[src/rtl/serial_magnitude_comparator.sv]
// rtl/serial_magnitude_comparator.sv - digit-serial magnitude comparator with valid/ready handshakes
module serial_magnitude_comparator #(
    parameter int WIDTH      = 32,
    parameter int DIGIT      = 4,
    parameter int EARLY_EXIT = 1
) (
    input  logic                               clk,
    input  logic                               rst_n,
    input  logic                               in_valid,
    output logic                               in_ready,
    input  logic [WIDTH-1:0]                   a,
    input  logic [WIDTH-1:0]                   b,
    input  logic                               signed_mode,
    output logic                               out_valid,
    input  logic                               out_ready,
    output logic                               g,
    output logic                               e,
    output logic                               s,
    output logic [$clog2(WIDTH/DIGIT+1)-1:0]   cycles
);
    localparam int NDIG = WIDTH / DIGIT;
    localparam int IW   = (NDIG > 1) ? $clog2(NDIG) : 1;
    localparam int CW   = $clog2(NDIG + 1);
    localparam logic [WIDTH-1:0] MSB = WIDTH'(1) << (WIDTH - 1);

    typedef enum logic [1:0] {IDLE, RUN, DONE} state_t;

    state_t            state, state_n;
    logic [WIDTH-1:0]  a_r, b_r;
    logic [IW-1:0]     idx;
    logic [CW-1:0]     cnt;
    logic              diff, gt;
    logic [DIGIT-1:0]  da, db;
    logic              differ, stop, diff_n, gt_n;

    // Signed compare is done by flipping the sign bits at capture; only the top digit changes.
    assign da     = a_r[idx*DIGIT +: DIGIT];
    assign db     = b_r[idx*DIGIT +: DIGIT];
    assign differ = (da != db);
    assign stop   = ((EARLY_EXIT != 0) && differ) || (idx == '0);
    assign diff_n = diff | differ;
    assign gt_n   = diff ? gt : (da > db);
    assign in_ready = (state == IDLE);

    // State register.
    always_ff @(posedge clk or negedge rst_n) begin
        if (!rst_n) state <= IDLE;
        else        state <= state_n;
    end

    // Next-state decode.
    always_comb begin
        state_n = state;
        case (state)
            IDLE:    if (in_valid) state_n = RUN;
            RUN:     if (stop) state_n = DONE;
            DONE:    if (out_ready) state_n = IDLE;
            default: state_n = IDLE;
        endcase
    end

    // Operand capture, digit walk, first-difference latch and registered results.
    always_ff @(posedge clk or negedge rst_n) begin
        if (!rst_n) begin
            a_r       <= '0;
            b_r       <= '0;
            idx       <= '0;
            cnt       <= '0;
            diff      <= 1'b0;
            gt        <= 1'b0;
            out_valid <= 1'b0;
            g         <= 1'b0;
            e         <= 1'b0;
            s         <= 1'b0;
            cycles    <= '0;
        end else begin
            case (state)
                IDLE: begin
                    if (in_valid) begin
                        a_r  <= a ^ (signed_mode ? MSB : '0);
                        b_r  <= b ^ (signed_mode ? MSB : '0);
                        idx  <= IW'(NDIG - 1);
                        cnt  <= '0;
                        diff <= 1'b0;
                        gt   <= 1'b0;
                    end
                end
                RUN: begin
                    cnt  <= cnt + CW'(1);
                    diff <= diff_n;
                    gt   <= gt_n;
                    if (stop) begin
                        out_valid <= 1'b1;
                        g         <= diff_n & gt_n;
                        s         <= diff_n & ~gt_n;
                        e         <= ~diff_n;
                        cycles    <= cnt + CW'(1);
                    end else begin
                        idx <= idx - IW'(1);
                    end
                end
                DONE: begin
                    if (out_ready) begin
                        out_valid <= 1'b0;
                        g         <= 1'b0;
                        e         <= 1'b0;
                        s         <= 1'b0;
                        cycles    <= '0;
                    end
                end
                default: ;
            endcase
        end
    end
endmodule

[config.mk]
export PLATFORM = ihp-sg13g2
export DESIGN_NAME = serial_magnitude_comparator
export DESIGN_NICKNAME = d
export VERILOG_FILES = /design/src/rtl/serial_magnitude_comparator.sv
export SDC_FILE = /design/constraint.sdc
export NUM_CORES = 1
export LEC_CHECK = 0
export ABC_AREA = 1
export BUFFER_PORTS_ARGS = -buffer_cell sg13g2_buf_2
export CAP_MARGIN = 15
export CORE_MARGIN = 20
export CORE_UTILIZATION = 51
export CTS_CLUSTER_DIAMETER = 50
export DETAILED_ROUTE_END_ITERATION = 10
export PLACE_DENSITY = 0.78
export SYNTH_ARGS = -nofsm -noshare
export SYNTH_HDL_FRONTEND = slang
export SYNTH_SLANG_ARGS = --single-unit
export TNS_END_PERCENT = 50
[constraint.sdc]
create_clock -name clk -period 1.3 [get_ports clk]
set_clock_uncertainty 0.05 [all_clocks]
set_input_delay 0.26 -clock clk [delete_from_list [all_inputs] [get_ports clk]]
set_output_delay 0.26 -clock clk [all_outputs]
set_load 0.05 [all_outputs]
[ihp-sg13g2_excerpts/config.mk]
# Some lines of ihp-sg13g2/config.mk
# A value set with ?= is a default, which the design's own settings replace.
export DONT_USE_CELLS += \
sg13g2_lgcp_1 \
sg13g2_sighold \
sg13g2_slgcp_1 \
sg13g2_dfrbp_2
export IO_PLACER_V ?= Metal2
export IO_PLACER_H ?= Metal3
export CORE_MARGIN ?= 17.5
export PLACE_DENSITY ?= 0.65
export MIN_ROUTING_LAYER    ?= Metal2
export MAX_ROUTING_LAYER    ?= Metal5
[ihp-sg13g2_excerpts/tech.lef]
# Some lines of ihp-sg13g2/lef/sg13g2_tech.lef
LAYER Metal1
  TYPE ROUTING ;
  DIRECTION HORIZONTAL ;
  PITCH 0.42 ;
  WIDTH 0.16 ;
END Metal1
LAYER Metal2
  TYPE ROUTING ;
  DIRECTION VERTICAL ;
  PITCH 0.48 ;
  WIDTH 0.20 ;
END Metal2
LAYER Metal3
  TYPE ROUTING ;
  DIRECTION HORIZONTAL ;
  PITCH 0.42 ;
  WIDTH 0.20 ;
END Metal3
LAYER Metal4
  TYPE ROUTING ;
  DIRECTION VERTICAL ;
  PITCH 0.48 ;
  WIDTH 0.20 ;
END Metal4
LAYER Metal5
  TYPE ROUTING ;
  DIRECTION HORIZONTAL ;
  PITCH 0.42 ;
  WIDTH 0.20 ;
END Metal5
# Some lines of ihp-sg13g2/lef/sg13g2_stdcell.lef
SITE CoreSite
  CLASS CORE ;
  SIZE 0.48 BY 3.78 ;
END CoreSite
[ihp-sg13g2_excerpts/setRC.tcl]
# Some lines of ihp-sg13g2/setRC.tcl
# Resistance in kohm and capacitance in pF, per um of wire. Final timing uses extracted values instead.
set_layer_rc -layer Metal2 -resistance 2.53519E-03 -capacitance 1.69121E-04
set_layer_rc -layer Metal3 -resistance 1.54329E-03 -capacitance 1.82832E-04
set_layer_rc -layer Metal4 -resistance 6.31424E-04 -capacitance 1.66454E-04
set_layer_rc -layer Metal5 -resistance 6.84051E-04 -capacitance 8.57431E-05
set_wire_rc -signal -resistance 2.07259E-03 -capacitance 1.73072E-04
set_wire_rc -clock -resistance 2.48603E-03 -capacitance 1.44812E-04
[ihp-sg13g2_excerpts/cells.lib]
/* An excerpt, not the whole library; the values are those that the flow read. Cells: for some kinds
   of gate, the type with the most total area after synthesis of the first run. It also covers part
   of the worst setup path after synthesis of the first run. Delay tables are given for some arcs of
   that path. Everything else is left out. */
/* ihp-sg13g2/lib/sg13g2_stdcell_typ_1p20V_25C.lib */
library (sg13g2_stdcell_typ_1p20V_25C) {
  delay_model : table_lookup;
  capacitive_load_unit (1,pf);
  leakage_power_unit : "1pW";
  time_unit : "1ns";
  voltage_unit : "1V";
  nom_temperature : 25;
  nom_voltage : 1.2;
  operating_conditions (sg13g2_stdcell_typ_1p20V_25C) {
    process : 1;
    temperature : 25;
    voltage : 1.2;
  }
  lu_table_template (TIMING_DELAY_7x7ds1) {
    variable_1 : input_net_transition;
    variable_2 : total_output_net_capacitance;
  }
  cell (sg13g2_dfrbpq_1) {
    area : 48.9888;
    cell_leakage_power : 510.516;
    pin (Q) {
      direction : "output";
      function : "IQ";
    }
    pin (CLK) {
      direction : "input";
      capacitance : 0.00276968;
    }
    pin (D) {
      direction : "input";
      capacitance : 0.00141962;
    }
    pin (RESET_B) {
      direction : "input";
      capacitance : 0.00508666;
    }
    ff (IQ,IQN) {
      clear : "RESET_B'";
      clocked_on : "CLK";
      next_state : "D";
    }
  }
  cell (sg13g2_mux2_1) {
    area : 18.144;
    cell_leakage_power : 246.339;
    pin (X) {
      direction : "output";
      function : "(!S*A0)+(S*A1)";
    }
    pin (A0) {
      direction : "input";
      capacitance : 0.00278055;
    }
    pin (A1) {
      direction : "input";
      capacitance : 0.00288461;
    }
    pin (S) {
      direction : "input";
      capacitance : 0.00505031;
    }
  }
  cell (sg13g2_nand2_1) {
    area : 7.2576;
    cell_leakage_power : 81.2456;
    pin (Y) {
      direction : "output";
      function : "!(A*B)";
      timing () {
        related_pin : "A";
        timing_sense : negative_unate;
        timing_type : combinational;
        cell_fall (TIMING_DELAY_7x7ds1) {
          index_1 ("0.0186, 0.0966, 0.174, 0.3294, 0.6408, 1.263, 2.5074");
          index_2 ("0.001, 0.0234, 0.039, 0.0648, 0.108, 0.18, 0.3");
          values ( \
            "0.0301493, 0.124142, 0.187883, 0.29313, 0.469409, 0.762919, 1.25192", \
            "0.0529312, 0.165599, 0.230177, 0.335584, 0.511926, 0.805905, 1.2946", \
            "0.0657727, 0.201198, 0.27019, 0.377409, 0.55381, 0.84744, 1.33675", \
            "0.083334, 0.257155, 0.338092, 0.455491, 0.636576, 0.930417, 1.41947", \
            "0.108238, 0.339725, 0.442995, 0.58445, 0.789091, 1.09727, 1.58804", \
            "0.142924, 0.458353, 0.594399, 0.778627, 1.03151, 1.38982, 1.91688", \
            "0.191579, 0.617376, 0.80621, 1.05328, 1.38733, 1.84044, 2.47157" \
          );
        }
      }
    }
    pin (A) {
      direction : "input";
      capacitance : 0.00288593;
    }
    pin (B) {
      direction : "input";
      capacitance : 0.00297812;
    }
  }
  cell (sg13g2_nor2_1) {
    area : 7.2576;
    cell_leakage_power : 82.9235;
    pin (Y) {
      direction : "output";
      function : "!(A+B)";
    }
    pin (A) {
      direction : "input";
      capacitance : 0.00304068;
    }
    pin (B) {
      direction : "input";
      capacitance : 0.00291906;
    }
  }
  cell (sg13g2_o21ai_1) {
    area : 9.072;
    pin (Y) {
      direction : "output";
      function : "!((A1+A2)*B1)";
      timing () {
        related_pin : "A1";
        timing_sense : negative_unate;
        timing_type : combinational;
        cell_rise (TIMING_DELAY_7x7ds1) {
          index_1 ("0.0186, 0.0966, 0.174, 0.3294, 0.6408, 1.263, 2.5074");
          index_2 ("0.001, 0.0234, 0.039, 0.0648, 0.108, 0.18, 0.3");
          values ( \
            "0.0668415, 0.223627, 0.330984, 0.508018, 0.804765, 1.29807, 2.12143", \
            "0.0953483, 0.256032, 0.363672, 0.540956, 0.837477, 1.33134, 2.15476", \
            "0.113884, 0.283765, 0.391799, 0.569293, 0.86581, 1.36012, 2.18272", \
            "0.14018, 0.334521, 0.447091, 0.626565, 0.923634, 1.41808, 2.24234", \
            "0.177062, 0.419033, 0.545726, 0.737104, 1.04045, 1.5361, 2.35958", \
            "0.230108, 0.545586, 0.69841, 0.92049, 1.25197, 1.76604, 2.59242", \
            "0.311662, 0.729801, 0.929623, 1.20332, 1.59581, 2.17108, 3.04503" \
          );
        }
      }
    }
    pin (A1) {
      direction : "input";
      capacitance : 0.00337155;
    }
    pin (A2) {
      direction : "input";
      capacitance : 0.0033406;
    }
    pin (B1) {
      direction : "input";
      capacitance : 0.00320963;
    }
  }
}
# The excerpt's cells in the synthesized netlist of the first run
# synth_cell_usage
cell_type	count	area_um2
dfrbpq_1	83	4066.1
mux2_1	43	780.2
nand2_1	89	645.9
nor2_1	52	377.4
o21ai_1	8	72.6
other types (23)	206	2050.3
total	481	7992.4

# Worst setup path after synthesis of the first run, arc by arc
# No wires, ideal clock.
# synth_path_start
kind	reg2reg
launch_clk_at_ns	0.0000
# synth_path_arcs
cell_type	arc	edge_in_out	input_slew_ns	fanout	load_cap_pF	arc_delay_ns	out_arrival_ns
dfrbpq_1	CLK to Q	rise to fall	0.0000	4	0.0122	0.1728	0.1728
nor2_1	A to Y	fall to rise	0.0467	2	0.0529	0.3541	0.5269
nand2_1	A to Y	rise to fall	0.4444	1	0.0022	0.1033	0.6302
buf_1	A to X	fall to fall	0.0855	8	0.0211	0.1315	0.7617
buf_1	A to X	fall to fall	0.0738	10	0.0381	0.1650	0.9266
buf_1	A to X	fall to fall	0.1238	10	0.0303	0.1651	1.0918
o21ai_1	A1 to Y	fall to rise	0.1012	1	0.0014	0.0994	1.1912
# synth_path_end
arrival_time_ns	1.1912
required_ns	1.1219
setup_slack_ns	-0.0692

==> summary.txt, run 1 <==
Routing
  • DR WL Metal3: 6820 µm
  • Routed wl Metal4: 157 µm
  • Post-route DRC: 0
  • Pre-antenna DRT Iters: 4
  • Routed WL: 15000 µm
  • Wirelength per Cell: 23.2 µm
  • Remaining antenna violation count after routing: 0
  • Vias/cell: 5.49
  • Vias: 3562
  • Wl on Metal2: 8060 µm
  • Initial DRC Count: 223
  • Top layer in use: Metal4

Timing
  • Worst Tran Pin Value: 0.219 ns
  • Final setup violation count: 15
  • Setup TNS: -2.44 ns
  • Hold WS: 0.0496 ns
  • Tmin final: 1.50 ns
  • Final hold viol count: 0
  • Final period util: 1.15
  • PnR worst setup slack: -0.196 ns
  • Max Slew Vio Count: 0
  • Relative slew margins: 0.913
  • RSZ-0062 raised after global routing: true
  • Max-fanout violation count: 1
  • Max Fclk: 0.669 GHz

Clock network
  • CTS max path bufs: 2
  • Worst-Skew Late Latency: 0.35 ns
  • # clock sinks: 83
  • Root Buffer: buf_4
  • H-tree depth: 4
  • Total CTS buffers: 17
  • CTS tree: done
  • Worst-path clk slew: 0.04 ns

Worst setup path
  • Worst setup SP type: flip-flop
  • WP data required: 1.48 ns
  • Worst R2R Start: idx[2]
  • RR Endpoint: s
  • Critical path arrival: 1.68 ns
  • R2R cell count: 16
  • End of the critical path: s
  • WS Path Type: flip-flop to flip-flop
  • Setup crit start: idx[2]
  • Flop2flop setup slack: -0.20 ns
  • Critical Path Sink Type: flip-flop
  • Worst Path Max Fanout: 8

Power and ir drop
  • Clock share of power: 0.135
  • Comb pwr share: 0.408
  • Power Total: 12.2 mW
  • Peak supply drop: 29100 µV
  • Net switching power: 3.78 mW
  • Seq pwr share: 0.456
  • Internal: 8.41 mW
  • Switch share: 0.310
  • Pwr Density: 1250 nW/µm²
  • Leak: 399 nW

Synth
  • Gate Count Post-Synth: 481
  • Seq cells post-synth: 83
  • Synth area leaders: dfrbpq_1 (51%), mux2_1 (9.8%), nand2_1 (8.1%), nor2_1 (4.7%), nand3_1 (4.2%)
  • Synthesized cell area: 7990 µm²
  • Share of the synthesized area in the top cell type: 0.509
  • Synth warnings: 1
  • Ys flop type: dfrbpq_1
  • Most frequent cell after synthesis: nand2_1
  • Commonest cells post-synth: nand2_1 (89), dfrbpq_1 (83), nor2_1 (52)
  • Area leader, netlist: dfrbpq_1
  • Distinct cells, synth: 28
  • Sequential share of the synthesized area: 0.509
  • Syn Nets: 550
  • Syn Area/Cell: 16.6 µm²

Global route
  • Initial antenna violation count: 0
  • First-pass GRT wire length: 23800 µm
  • Vias in the first global route: 3764
  • Largest net degree at the start of global routing: 17
  • Grt ovf: 0
  • Gr usage total: 0.0785

Layout
  • Nets@finish: 707
  • Share of cells above drive strength 1: 0.297
  • Filler Cell Count: 789
  • Diodes inserted: 0
  • Design Area, Final: 9730 µm²
  • Area grow syn2layout: 21.7%

Floorplanning
  • Core Rows: 32
  • Initial Util: 0.529
  • Die Wd: 165 µm
  • Core ar.: 15100 µm²
  • Tap cells: 0
  • Die span in y: 165 µm
  • I/O Pins: 78
  • Die area: 27300 µm²

Placed design
  • Hpwl dp: 11900 µm
  • Setup WS pre-CTS: -0.213 ns
  • Port Buffers: 77
  • Placer Congestion: 0.519
  • Placed cell areas: 8970 µm²

Worst hold path
  • Hold Path Class: primary input to flip-flop

Status
  • Failing checks: fanout limit, setup timing
  • Outcome: complete, but fails checks

Flow run
  • Max-capacitance violation count: 0
[routing by layer]
metal | vias up | track usage
Metal1 | 1932 | -
Metal2 | 1580 | 0.192
Metal3 | 50 | 0.129
Metal4 | 0 | 0
Metal5 | - | 0
[stage by stage]
stage,std cells,utilization
floorplan,481,-
CTS,639,0.635
detailed placement,605,0.594
global placement,604,0.594
finish,649,0.644
global route,649,0.644
[area by class of cell]
cell class	instances	area (µm²)	share of cell area
sequential	83	4070	0.419
inverter	38	241	0.0248
timing repair buffer	160	1560	0.160
multi-input combinational	338	3390	0.349
clock buffer	17	392	0.0403
clock inverter	13	70.8	0.00728
[how the worst min path moves through the flow]
| stage | startpoint | end | slack, ns | cells past startpoint |
|---|---|---|---|---|
| after global placement | b_r[0] | b_r[0] | 0.23 | 2 |
| after detailed placement | cycles[2] | cycles[2] | 0.24 | 2 |
| after CTS | out_ready | state[1] | 0.02 | 2 |
| after global routing | a[0] | a_r[0] | 0.002 | 2 |
| after floorplan | a_r[31] | a_r[31] | 0.22 | 2 |
| final | a[11] | a_r[11] | 0.05 | 3 |
[power groups by stage]
stage | Sequential (mW) | Clock (mW) | Combinational (mW)
after detailed placement | 5.61 | 0 | 4.49
after global routing | 5.67 | 1.78 | 5.47
final | 5.56 | 1.65 | 4.98
after CTS | 5.58 | 1.68 | 4.81
after global placement | 5.58 | 0 | 4.36
after floorplan | 5.54 | 0 | 3.42
[worst max-delay path, stage by stage, from the launching register on]
cell and delay, ns:
dfrbpq_2 0.23, buf_8 0.11, buf_2 0.08, nor2_1 0.06
nor2_1 0.05, nand2_1 0.05, nand2_2 0.05, nor2_2 0.08
nand3_1 0.10, nand2_2 0.06, nor2_2 0.05, buf_1 0.08
nand3_1 0.05, nand2_1 0.06, nor2_1 0.10, nand2_1 0.08
nand2_1 0.03
[repair_timing]
action,4_1_cts,5_1_grt
setup buffers,4,7
pin swaps,12,5
endpoints found under the hold margin,0,3
gates resized for setup,21,8
hold buffers,0,3
endpoints found under the setup margin,15,15
[kinds of logic after synthesis]
logic type             count (synthesis)  share of synthesized area
AND/OR/NAND/NOR                      251                      0.264
flip-flops                            83                      0.509
buffers and inverters                 60                     0.0756
multiplexers                          43                     0.0976
AO/OA/AOI/OAI                         40                     0.0465
XOR/XNOR                               4                    0.00726
[cell usage in the layout (no fill, tap or decap), types with 4 or more instances in the layout]
cell type,count
buf_2,94
dfrbpq_1,80
nand2_1,73
nor2_1,51
buf_1,49
inv_1,46
mux2_1,43
nand3_1,37
nand2_2,37
a21oi_1,29
nand2b_1,27
buf_8,27
nor2_2,16
o21ai_1,8
nor2b_1,4
buf_4,4
[registers in the layout, indices dropped and copies added, names as in the netlist]
signal / flops
gt: 1
e: 1
cycles: 4
b_r: 32
cnt: 4
state: 2
diff: 1
a_r: 32
s: 1
g: 1
out_valid: 1
idx: 3
No activity file was read; power rests on OpenSTA's default activity.
==> inputs of run 2 (changes only) <==
--- a/config.mk
+++ b/config.mk
@@ -8,6 +8,7 @@
 export ABC_AREA = 1
 export BUFFER_PORTS_ARGS = -buffer_cell sg13g2_buf_2
 export CAP_MARGIN = 15
+export CORE_ASPECT_RATIO = 0.5
 export CORE_MARGIN = 20
 export CORE_UTILIZATION = 51
 export CTS_CLUSTER_DIAMETER = 50
==> run 2 against run 1 <==
Against the previous run: the flow still finishes with violations (fanout limit, setup timing); clock power increased by 63%; critical path depth unchanged; die area increased by 2.2%; via count increased by 3.4%; worst setup slack got worse by 0.11 ns; register-to-register slack got worse by 0.11 ns; global-route usage decreased by 0.13 points; sequential share of layout area decreased by 2.6 points; combinational power increased by 15%.
==> summary.txt, run 2 (synthesized netlist as in run 1, its figures left out) <==
Status
  • Outcome: complete, but fails checks
  • Failing checks: fanout limit, setup timing

Routing
  • Initial DRC Count: 147 (-34%)
  • Vias: 3682 (+3.4%)
  • Vias/cell: 5.59 (+1.8%)
  • Post-route DRC: 0 (unchanged)
  • Remaining antenna violation count after routing: 0 (unchanged)
  • Pre-antenna DRT Iters: 4 (unchanged)
  • Routed WL: 16100 µm (+7.1%)
  • Wirelength per Cell: 24.4 µm (+5.5%)

Timing
  • Setup TNS: -4.28 ns (-1.85 ns)
  • Max-fanout violation count: 1 (unchanged)
  • Max Slew Vio Count: 0 (unchanged)
  • Relative slew margins: 0.911 (-0.00196)
  • Worst Tran Pin Value: 0.224 ns (+0.00492 ns)
  • Final hold viol count: 0 (unchanged)
  • PnR worst setup slack: -0.307 ns (-0.111 ns)
  • RSZ-0062 raised after global routing: true
  • Max Fclk: 0.622 GHz (-6.9%)
  • Final setup violation count: 15 (unchanged)
  • Tmin final: 1.61 ns (+0.111 ns)
  • Final period util: 1.24 (+0.0854)

Worst setup path
  • Crit path buf inv count: 4 (+1)
  • Top Family by Delay on Critical Path: simple AND/OR/NAND/NOR gates
  • Crit path cell chain: buf_8, buf_1, nor2_2, nor2_2, nand2_1, nand3_1, nand3_1, nand2_2, nor2_2, buf_2, nand2_2, nor2b_2, nand2_2, buf_1, nand3_1, nand2_1
  • Critical Path Sink Type: flip-flop
  • Worst Path Max Fanout: 6 (-2)
  • Peak per-stage delay on the critical path: 0.25 ns (+0.02 ns)
  • WP data required: 1.43 ns (-0.05 ns)
  • WS Path Type: flip-flop to flip-flop
  • Worst setup SP type: flip-flop
  • Critical path arrival: 1.73 ns (+0.05 ns)
  • CP max-delay cell: dfrbpq_2

Flow run
  • Max-capacitance violation count: 0 (unchanged)

Layout
  • Area grow syn2layout: 29.8%
  • Core Util, Final: 0.706 (+0.0620)
  • Diodes inserted: 0 (unchanged)
  • Nets@finish: 717 (+1.4%)
  • Filler Cell Count: 663 (-16%)
  • Commonest non-fill, non-tap cells in the layout: buf_2 (93), dfrbpq_1 (81), nand2_1 (63)
  • Top Registers: a_r: 32 flops, b_r: 32 flops
  • Design Area, Final: 10400 µm² (+6.7%)
  • Leading cell type in the layout, fill and taps excluded: buf_2
  • Share of cells above drive strength 1: 0.331 (+0.0334)

Clock network
  • Worst-path clk slew: 0.03 ns (about the same)
  • Total CTS buffers: 17 (unchanged)
  • H-tree depth: 4 (unchanged)
  • CTS tree: done
  • Worst-Skew Late Latency: 0.29 ns (-0.06 ns)
  • CTS max path bufs: 2 (unchanged)
  • Root Buffer: buf_8
  • # clock sinks: 83 (unchanged)

Power and ir drop
  • Peak supply drop: 31900 µV (+9.5%)
  • Leak: 362 nW (-9.3%)
  • Pwr Density: 1350 nW/µm² (+7.8%)
  • Power Total: 14.0 mW (+15%)

Global route
  • Gr usage total: 0.0772 (-0.00129)
  • Initial antenna violation count: 0 (unchanged)
  • First-pass GRT wire length: 24400 µm (+2.5%)
  • Vias in the first global route: 3798 (+0.90%)
  • Largest net degree at the start of global routing: 17 (unchanged)
  • Grt ovf: 0 (unchanged)

Placed design
  • Hpwl dp: 12300 µm (+3.2%)
  • Port Buffers: 77 (unchanged)
  • Placed cell areas: 9110 µm² (+1.6%)
  • Setup WS pre-CTS: -0.229 ns (-0.0162 ns)
  • Placer Congestion: 0.520 (+0.12%)

Worst hold path
  • Hold Path Class: primary input to flip-flop

Floorplanning
  • Die Wd: 217 µm (+31%)
  • Die area: 27900 µm² (+2.2%)
  • I/O Pins: 78 (unchanged)
  • Die span in y: 129 µm (-22%)
  • Initial Util: 0.544 (+0.0146)
  • Core Rows: 22 (-31%)
  • Core ar.: 14700 µm² (-2.7%)
  • Tap cells: 0 (unchanged)
## run 2: worst reg2reg max path, stage delays in order (launching register included)
cell and delay, ns:
dfrbpq_2 0.25, buf_8 0.12, buf_1 0.07, nor2_2 0.07, nor2_2 0.04, nand2_1 0.04, nand3_1 0.10, nand3_1 0.08
nand2_2 0.06, nor2_2 0.10, buf_2 0.11, nand2_2 0.07, nor2b_2 0.07, nand2_2 0.08, buf_1 0.08, nand3_1 0.04
nand2_1 0.05
## run 2: layer usage
layer	GRT usage	vias to the layer above	wire, µm
Metal1	-	1954	-
Metal2	0.193	1619	8550
Metal3	0.125	107	7030
Metal4	0.000333	2	515
Metal5	0	-	3
## run 2: metrics by stage
| stage | hold WS (ns) | std cells |
|---|---|---|
| 2_1_floorplan | 0.217 | 481 |
| 3_3_place_gp | 0.231 | 609 |
| 3_5_place_dp | 0.235 | 609 |
| 4_1_cts | 0.0471 | 651 |
| 5_1_grt | 0.0568 | 659 |
| 6_report | 0.0656 | 659 |
## run 2: path summary, 6_finish.rpt
kind                            slack (ns)  cells past startpoint      start  endpoint
min in group asynchronous             0.14                      1      rst_n   b_r[21]
worst min-delay path                  0.07                      2  out_ready  state[1]
worst max register to register       -0.31                     16     idx[2]    idx[1]
worst max-delay path                 -0.31                     16     idx[2]    idx[1]
worst min register to register        0.24                      2          g         g
max in group asynchronous             0.63                      3      rst_n   a_r[13]
## run 2: repair_timing
| action | CTS | global route |
|---|---|---|
| gates resized for setup | 22 | 34 |
| hold buffers | 0 | 0 |
| setup buffers | 12 | 8 |
| pin swaps | 17 | 15 |
| setup endpoints to repair | 15 | 15 |
## run 2: cell type report
| class | count | area [µm²] | share of cell area |
|---|---|---|---|
| Timing Repair Buffer | 170 | 1760 | 0.170 |
| Sequential cell | 83 | 4070 | 0.392 |
| Inverter | 38 | 250 | 0.0241 |
| Clock inverter | 13 | 70.8 | 0.00682 |
| Multi-Input combinational cell | 338 | 3470 | 0.335 |
| Clock buffer | 17 | 749 | 0.0722 |
## run 2: power breakdown
group / switching [mW] / internal, mW / total, mW
registers: 0.479 / 5.11 / 5.59
clock network: 0.823 / 1.87 / 2.69
logic: 2.97 / 2.77 / 5.74
total: 4.27 / 9.75 / 14.0
==> inputs of run 3 (changes only) <==
--- a/config.mk
+++ b/config.mk
@@ -8,7 +8,7 @@
 export ABC_AREA = 1
 export BUFFER_PORTS_ARGS = -buffer_cell sg13g2_buf_2
 export CAP_MARGIN = 15
-export CORE_ASPECT_RATIO = 0.5
+export CORE_ASPECT_RATIO = 0.9
 export CORE_MARGIN = 20
 export CORE_UTILIZATION = 51
 export CTS_CLUSTER_DIAMETER = 50
==> run 3 against run 2 <==
Against the previous run: the flow still finishes with violations (fanout limit, setup timing); register-to-register slack better by 0.03 ns; worst setup slack better by 0.026 ns; sequential cell count stayed put; critical path type unchanged; final cell count is 1.4% lower; routed wire length is 2.8% lower; design area is 4.8% lower; largest cell class unchanged.
==> summary.txt, run 3 (synthesized netlist as in run 1, its figures left out) <==
Power and ir drop
  • Peak supply drop: 20700 µV (-35%)
  • Switch share: 0.313 (+0.00790)
  • Internal: 8.64 mW (-11%)
  • Clock share of power: 0.132 (-0.060)
  • Pwr Density: 1270 nW/µm² (-5.8%)
  • Net switching power: 3.93 mW (-8.1%)
  • Comb pwr share: 0.422 (+0.012)
  • Leak: 388 nW (+7.1%)
  • Seq pwr share: 0.446 (+0.048)

Clock network
  • CTS max path bufs: 2 (unchanged)
  • Worst-Skew Late Latency: 0.33 ns (+0.04 ns)
  • Root Buffer: buf_4
  • CTS tree: done
  • Total CTS buffers: 17 (unchanged)
  • Hold-fix buffers, CTS: 0 (unchanged)
  • # clock sinks: 83 (unchanged)
  • Worst-path clk slew: 0.03 ns (about the same)
  • H-tree depth: 4 (unchanged)

Timing
  • Max-fanout violation count: 1 (unchanged)
  • Tmin final: 1.58 ns (-0.0255 ns)
  • Relative slew margins: 0.899 (-0.0118)
  • Final hold viol count: 0 (unchanged)
  • Worst Tran Pin Value: 0.253 ns (+0.0296 ns)
  • Final setup violation count: 15 (unchanged)
  • RSZ-0062 raised after global routing: true
  • Final period util: 1.22 (-0.0196)
  • Max Slew Vio Count: 0 (unchanged)
  • Max Fclk: 0.632 GHz (+1.6%)
  • PnR worst setup slack: -0.281 ns (+0.0255 ns)

Placed design
  • Hpwl dp: 12200 µm (-0.19%)
  • Port Buffers: 77 (unchanged)
  • Placer Congestion: 0.520 (about the same)
  • Setup WS pre-CTS: -0.274 ns (-0.0448 ns)

Worst setup path
  • Worst setup SP type: flip-flop
  • Critical path arrival: 1.75 ns (+0.02 ns)
  • Critical Path Sink Type: flip-flop
  • Peak per-stage delay on the critical path: 0.26 ns (about the same)
  • Top Family by Delay on Critical Path: simple AND/OR/NAND/NOR gates
  • Worst Path Max Fanout: 8 (+2)
  • Most Frequent Cell on Critical Path: nand2_2
  • Crit path buf inv count: 4 (unchanged)
  • WS Path Type: flip-flop to flip-flop
  • CP max-delay cell: dfrbpq_2
  • Crit path cell chain: buf_8, buf_8, nand2_1, nand3_1, nand3_1, nand2_1, nand2_2, nand2_2, nor2_2, buf_1, nand2_2, nor2b_2, nand2_2, buf_1, nand3_1, nand2_1
  • WP data required: 1.47 ns (+0.04 ns)

Routing
  • Vias/cell: 5.61 (+0.39%)
  • Initial DRC Count: 162 (+10%)
  • Vias: 3646 (-0.98%)
  • Wirelength per Cell: 24.1 µm (-1.4%)
  • Remaining antenna violation count after routing: 0 (unchanged)
  • Routed WL: 15700 µm (-2.8%)
  • Pre-antenna DRT Iters: 4 (unchanged)
  • Post-route DRC: 0 (unchanged)

Layout
  • Top Registers: a_r: 32 flops, b_r: 32 flops
  • Filler Cell Count: 753 (+14%)
  • Core Util, Final: 0.662 (-0.0444)
  • Nets@finish: 708 (-1.3%)
  • Area occupied by multi-input gates: 3440 µm² (-1.0%)
  • Share of cells above drive strength 1: 0.318 (-0.0123)
  • FF/Latch Area: 4070 µm² (about the same)
  • Diodes inserted: 0 (unchanged)
  • Area grow syn2layout: 23.5%
  • Leading cell type in the layout, fill and taps excluded: buf_2
  • Commonest non-fill, non-tap cells in the layout: buf_2 (86), dfrbpq_1 (80), nand2_1 (71)

Flow run
  • Max-capacitance violation count: 0 (unchanged)

Floorplanning
  • I/O Pins: 78 (unchanged)
  • Core ar.: 14900 µm² (+1.5%)
  • Tap cells: 0 (unchanged)
  • Die area: 27300 µm² (-2.1%)
  • Initial Util: 0.536 (-0.00821)
  • Die span in y: 159 µm (+24%)
  • Core Rows: 30 (+36%)
  • Die Wd: 172 µm (-21%)

Status
  • Failing checks: fanout limit, setup timing
  • Outcome: complete, but fails checks

Global route
  • First-pass GRT wire length: 24500 µm (+0.41%)
  • Gr usage total: 0.0791 (+0.00191)
  • Grt ovf: 0 (unchanged)
  • Largest net degree at the start of global routing: 17 (unchanged)
  • Vias in the first global route: 3825 (+0.71%)
  • Initial antenna violation count: 0 (unchanged)

Worst hold path
  • Hold Path Class: primary input to flip-flop
==> run 3: changes by cell type in the layout (fill, tap and decap cells not counted), sizes merged <==
cell	change
buf	-9
==> run 3: cell type report <==
| class | instances | area share |
|---|---|---|
| clock buffer | 17 | 0.0397 |
| clock inverter | 13 | 0.00717 |
| inverter | 38 | 0.0246 |
| multi-input combinational | 338 | 0.348 |
| sequential | 83 | 0.412 |
| timing repair buffer | 161 | 0.168 |
==> run 3: power groups by stage <==
stage	clock, mW	combinational [mW]	sequential, mW
after floorplan	0	3.42	5.54
after global placement	0	4.53	5.62
after detailed placement	0	4.66	5.65
after CTS	1.69	5.04	5.63
after global routing	1.79	5.76	5.72
final	1.65	5.30	5.61
==> run 3: routing by layer <==
metal   vias to the layer above  part of all wire  wire length (µm)  track usage
Metal1                     1933                 -                 -            -
Metal4                        4             0.035               550     0.000162
Metal5                        -            0.0040                62            0
Metal3                       79              0.46              7150        0.135
Metal2                     1630              0.50              7890        0.186
==> run 3: path summary, 6_finish.rpt <==
check                      slack, ns  startpoint  endpoint  depth (start not counted)
min                             0.04   out_ready  state[1]                          2
max in group asynchronous       0.69       rst_n         e                          3
min in group asynchronous       0.13       rst_n   a_r[15]                          1
max reg2reg                    -0.28      idx[2]    idx[2]                         16
min reg2reg                     0.25     b_r[25]   b_r[25]                          2
max                            -0.28      idx[2]    idx[2]                         16
==> run 3: per-stage QoR <==
stage               cell area [µm²]  setup TNS, ns  hold slack [ns]  instances  power (mW)
finish                         9870          -3.69           0.0434        650        12.6
global route                   9870          -5.19           0.0155        650        13.3
CTS                            9760          -3.07           0.0220        645        12.4
detailed placement             9100          -3.04            0.236        607        10.3
global placement               9100          -2.20            0.231        607        10.2
floorplan                      8000       -0.00624            0.217        481        8.97
==> run 3: what timing repair did <==
item | CTS | global route
gates resized for setup | 28 | 17
setup buffers | 8 | 5
setup endpoints to repair | 15 | 17
pin swaps | 11 | 13
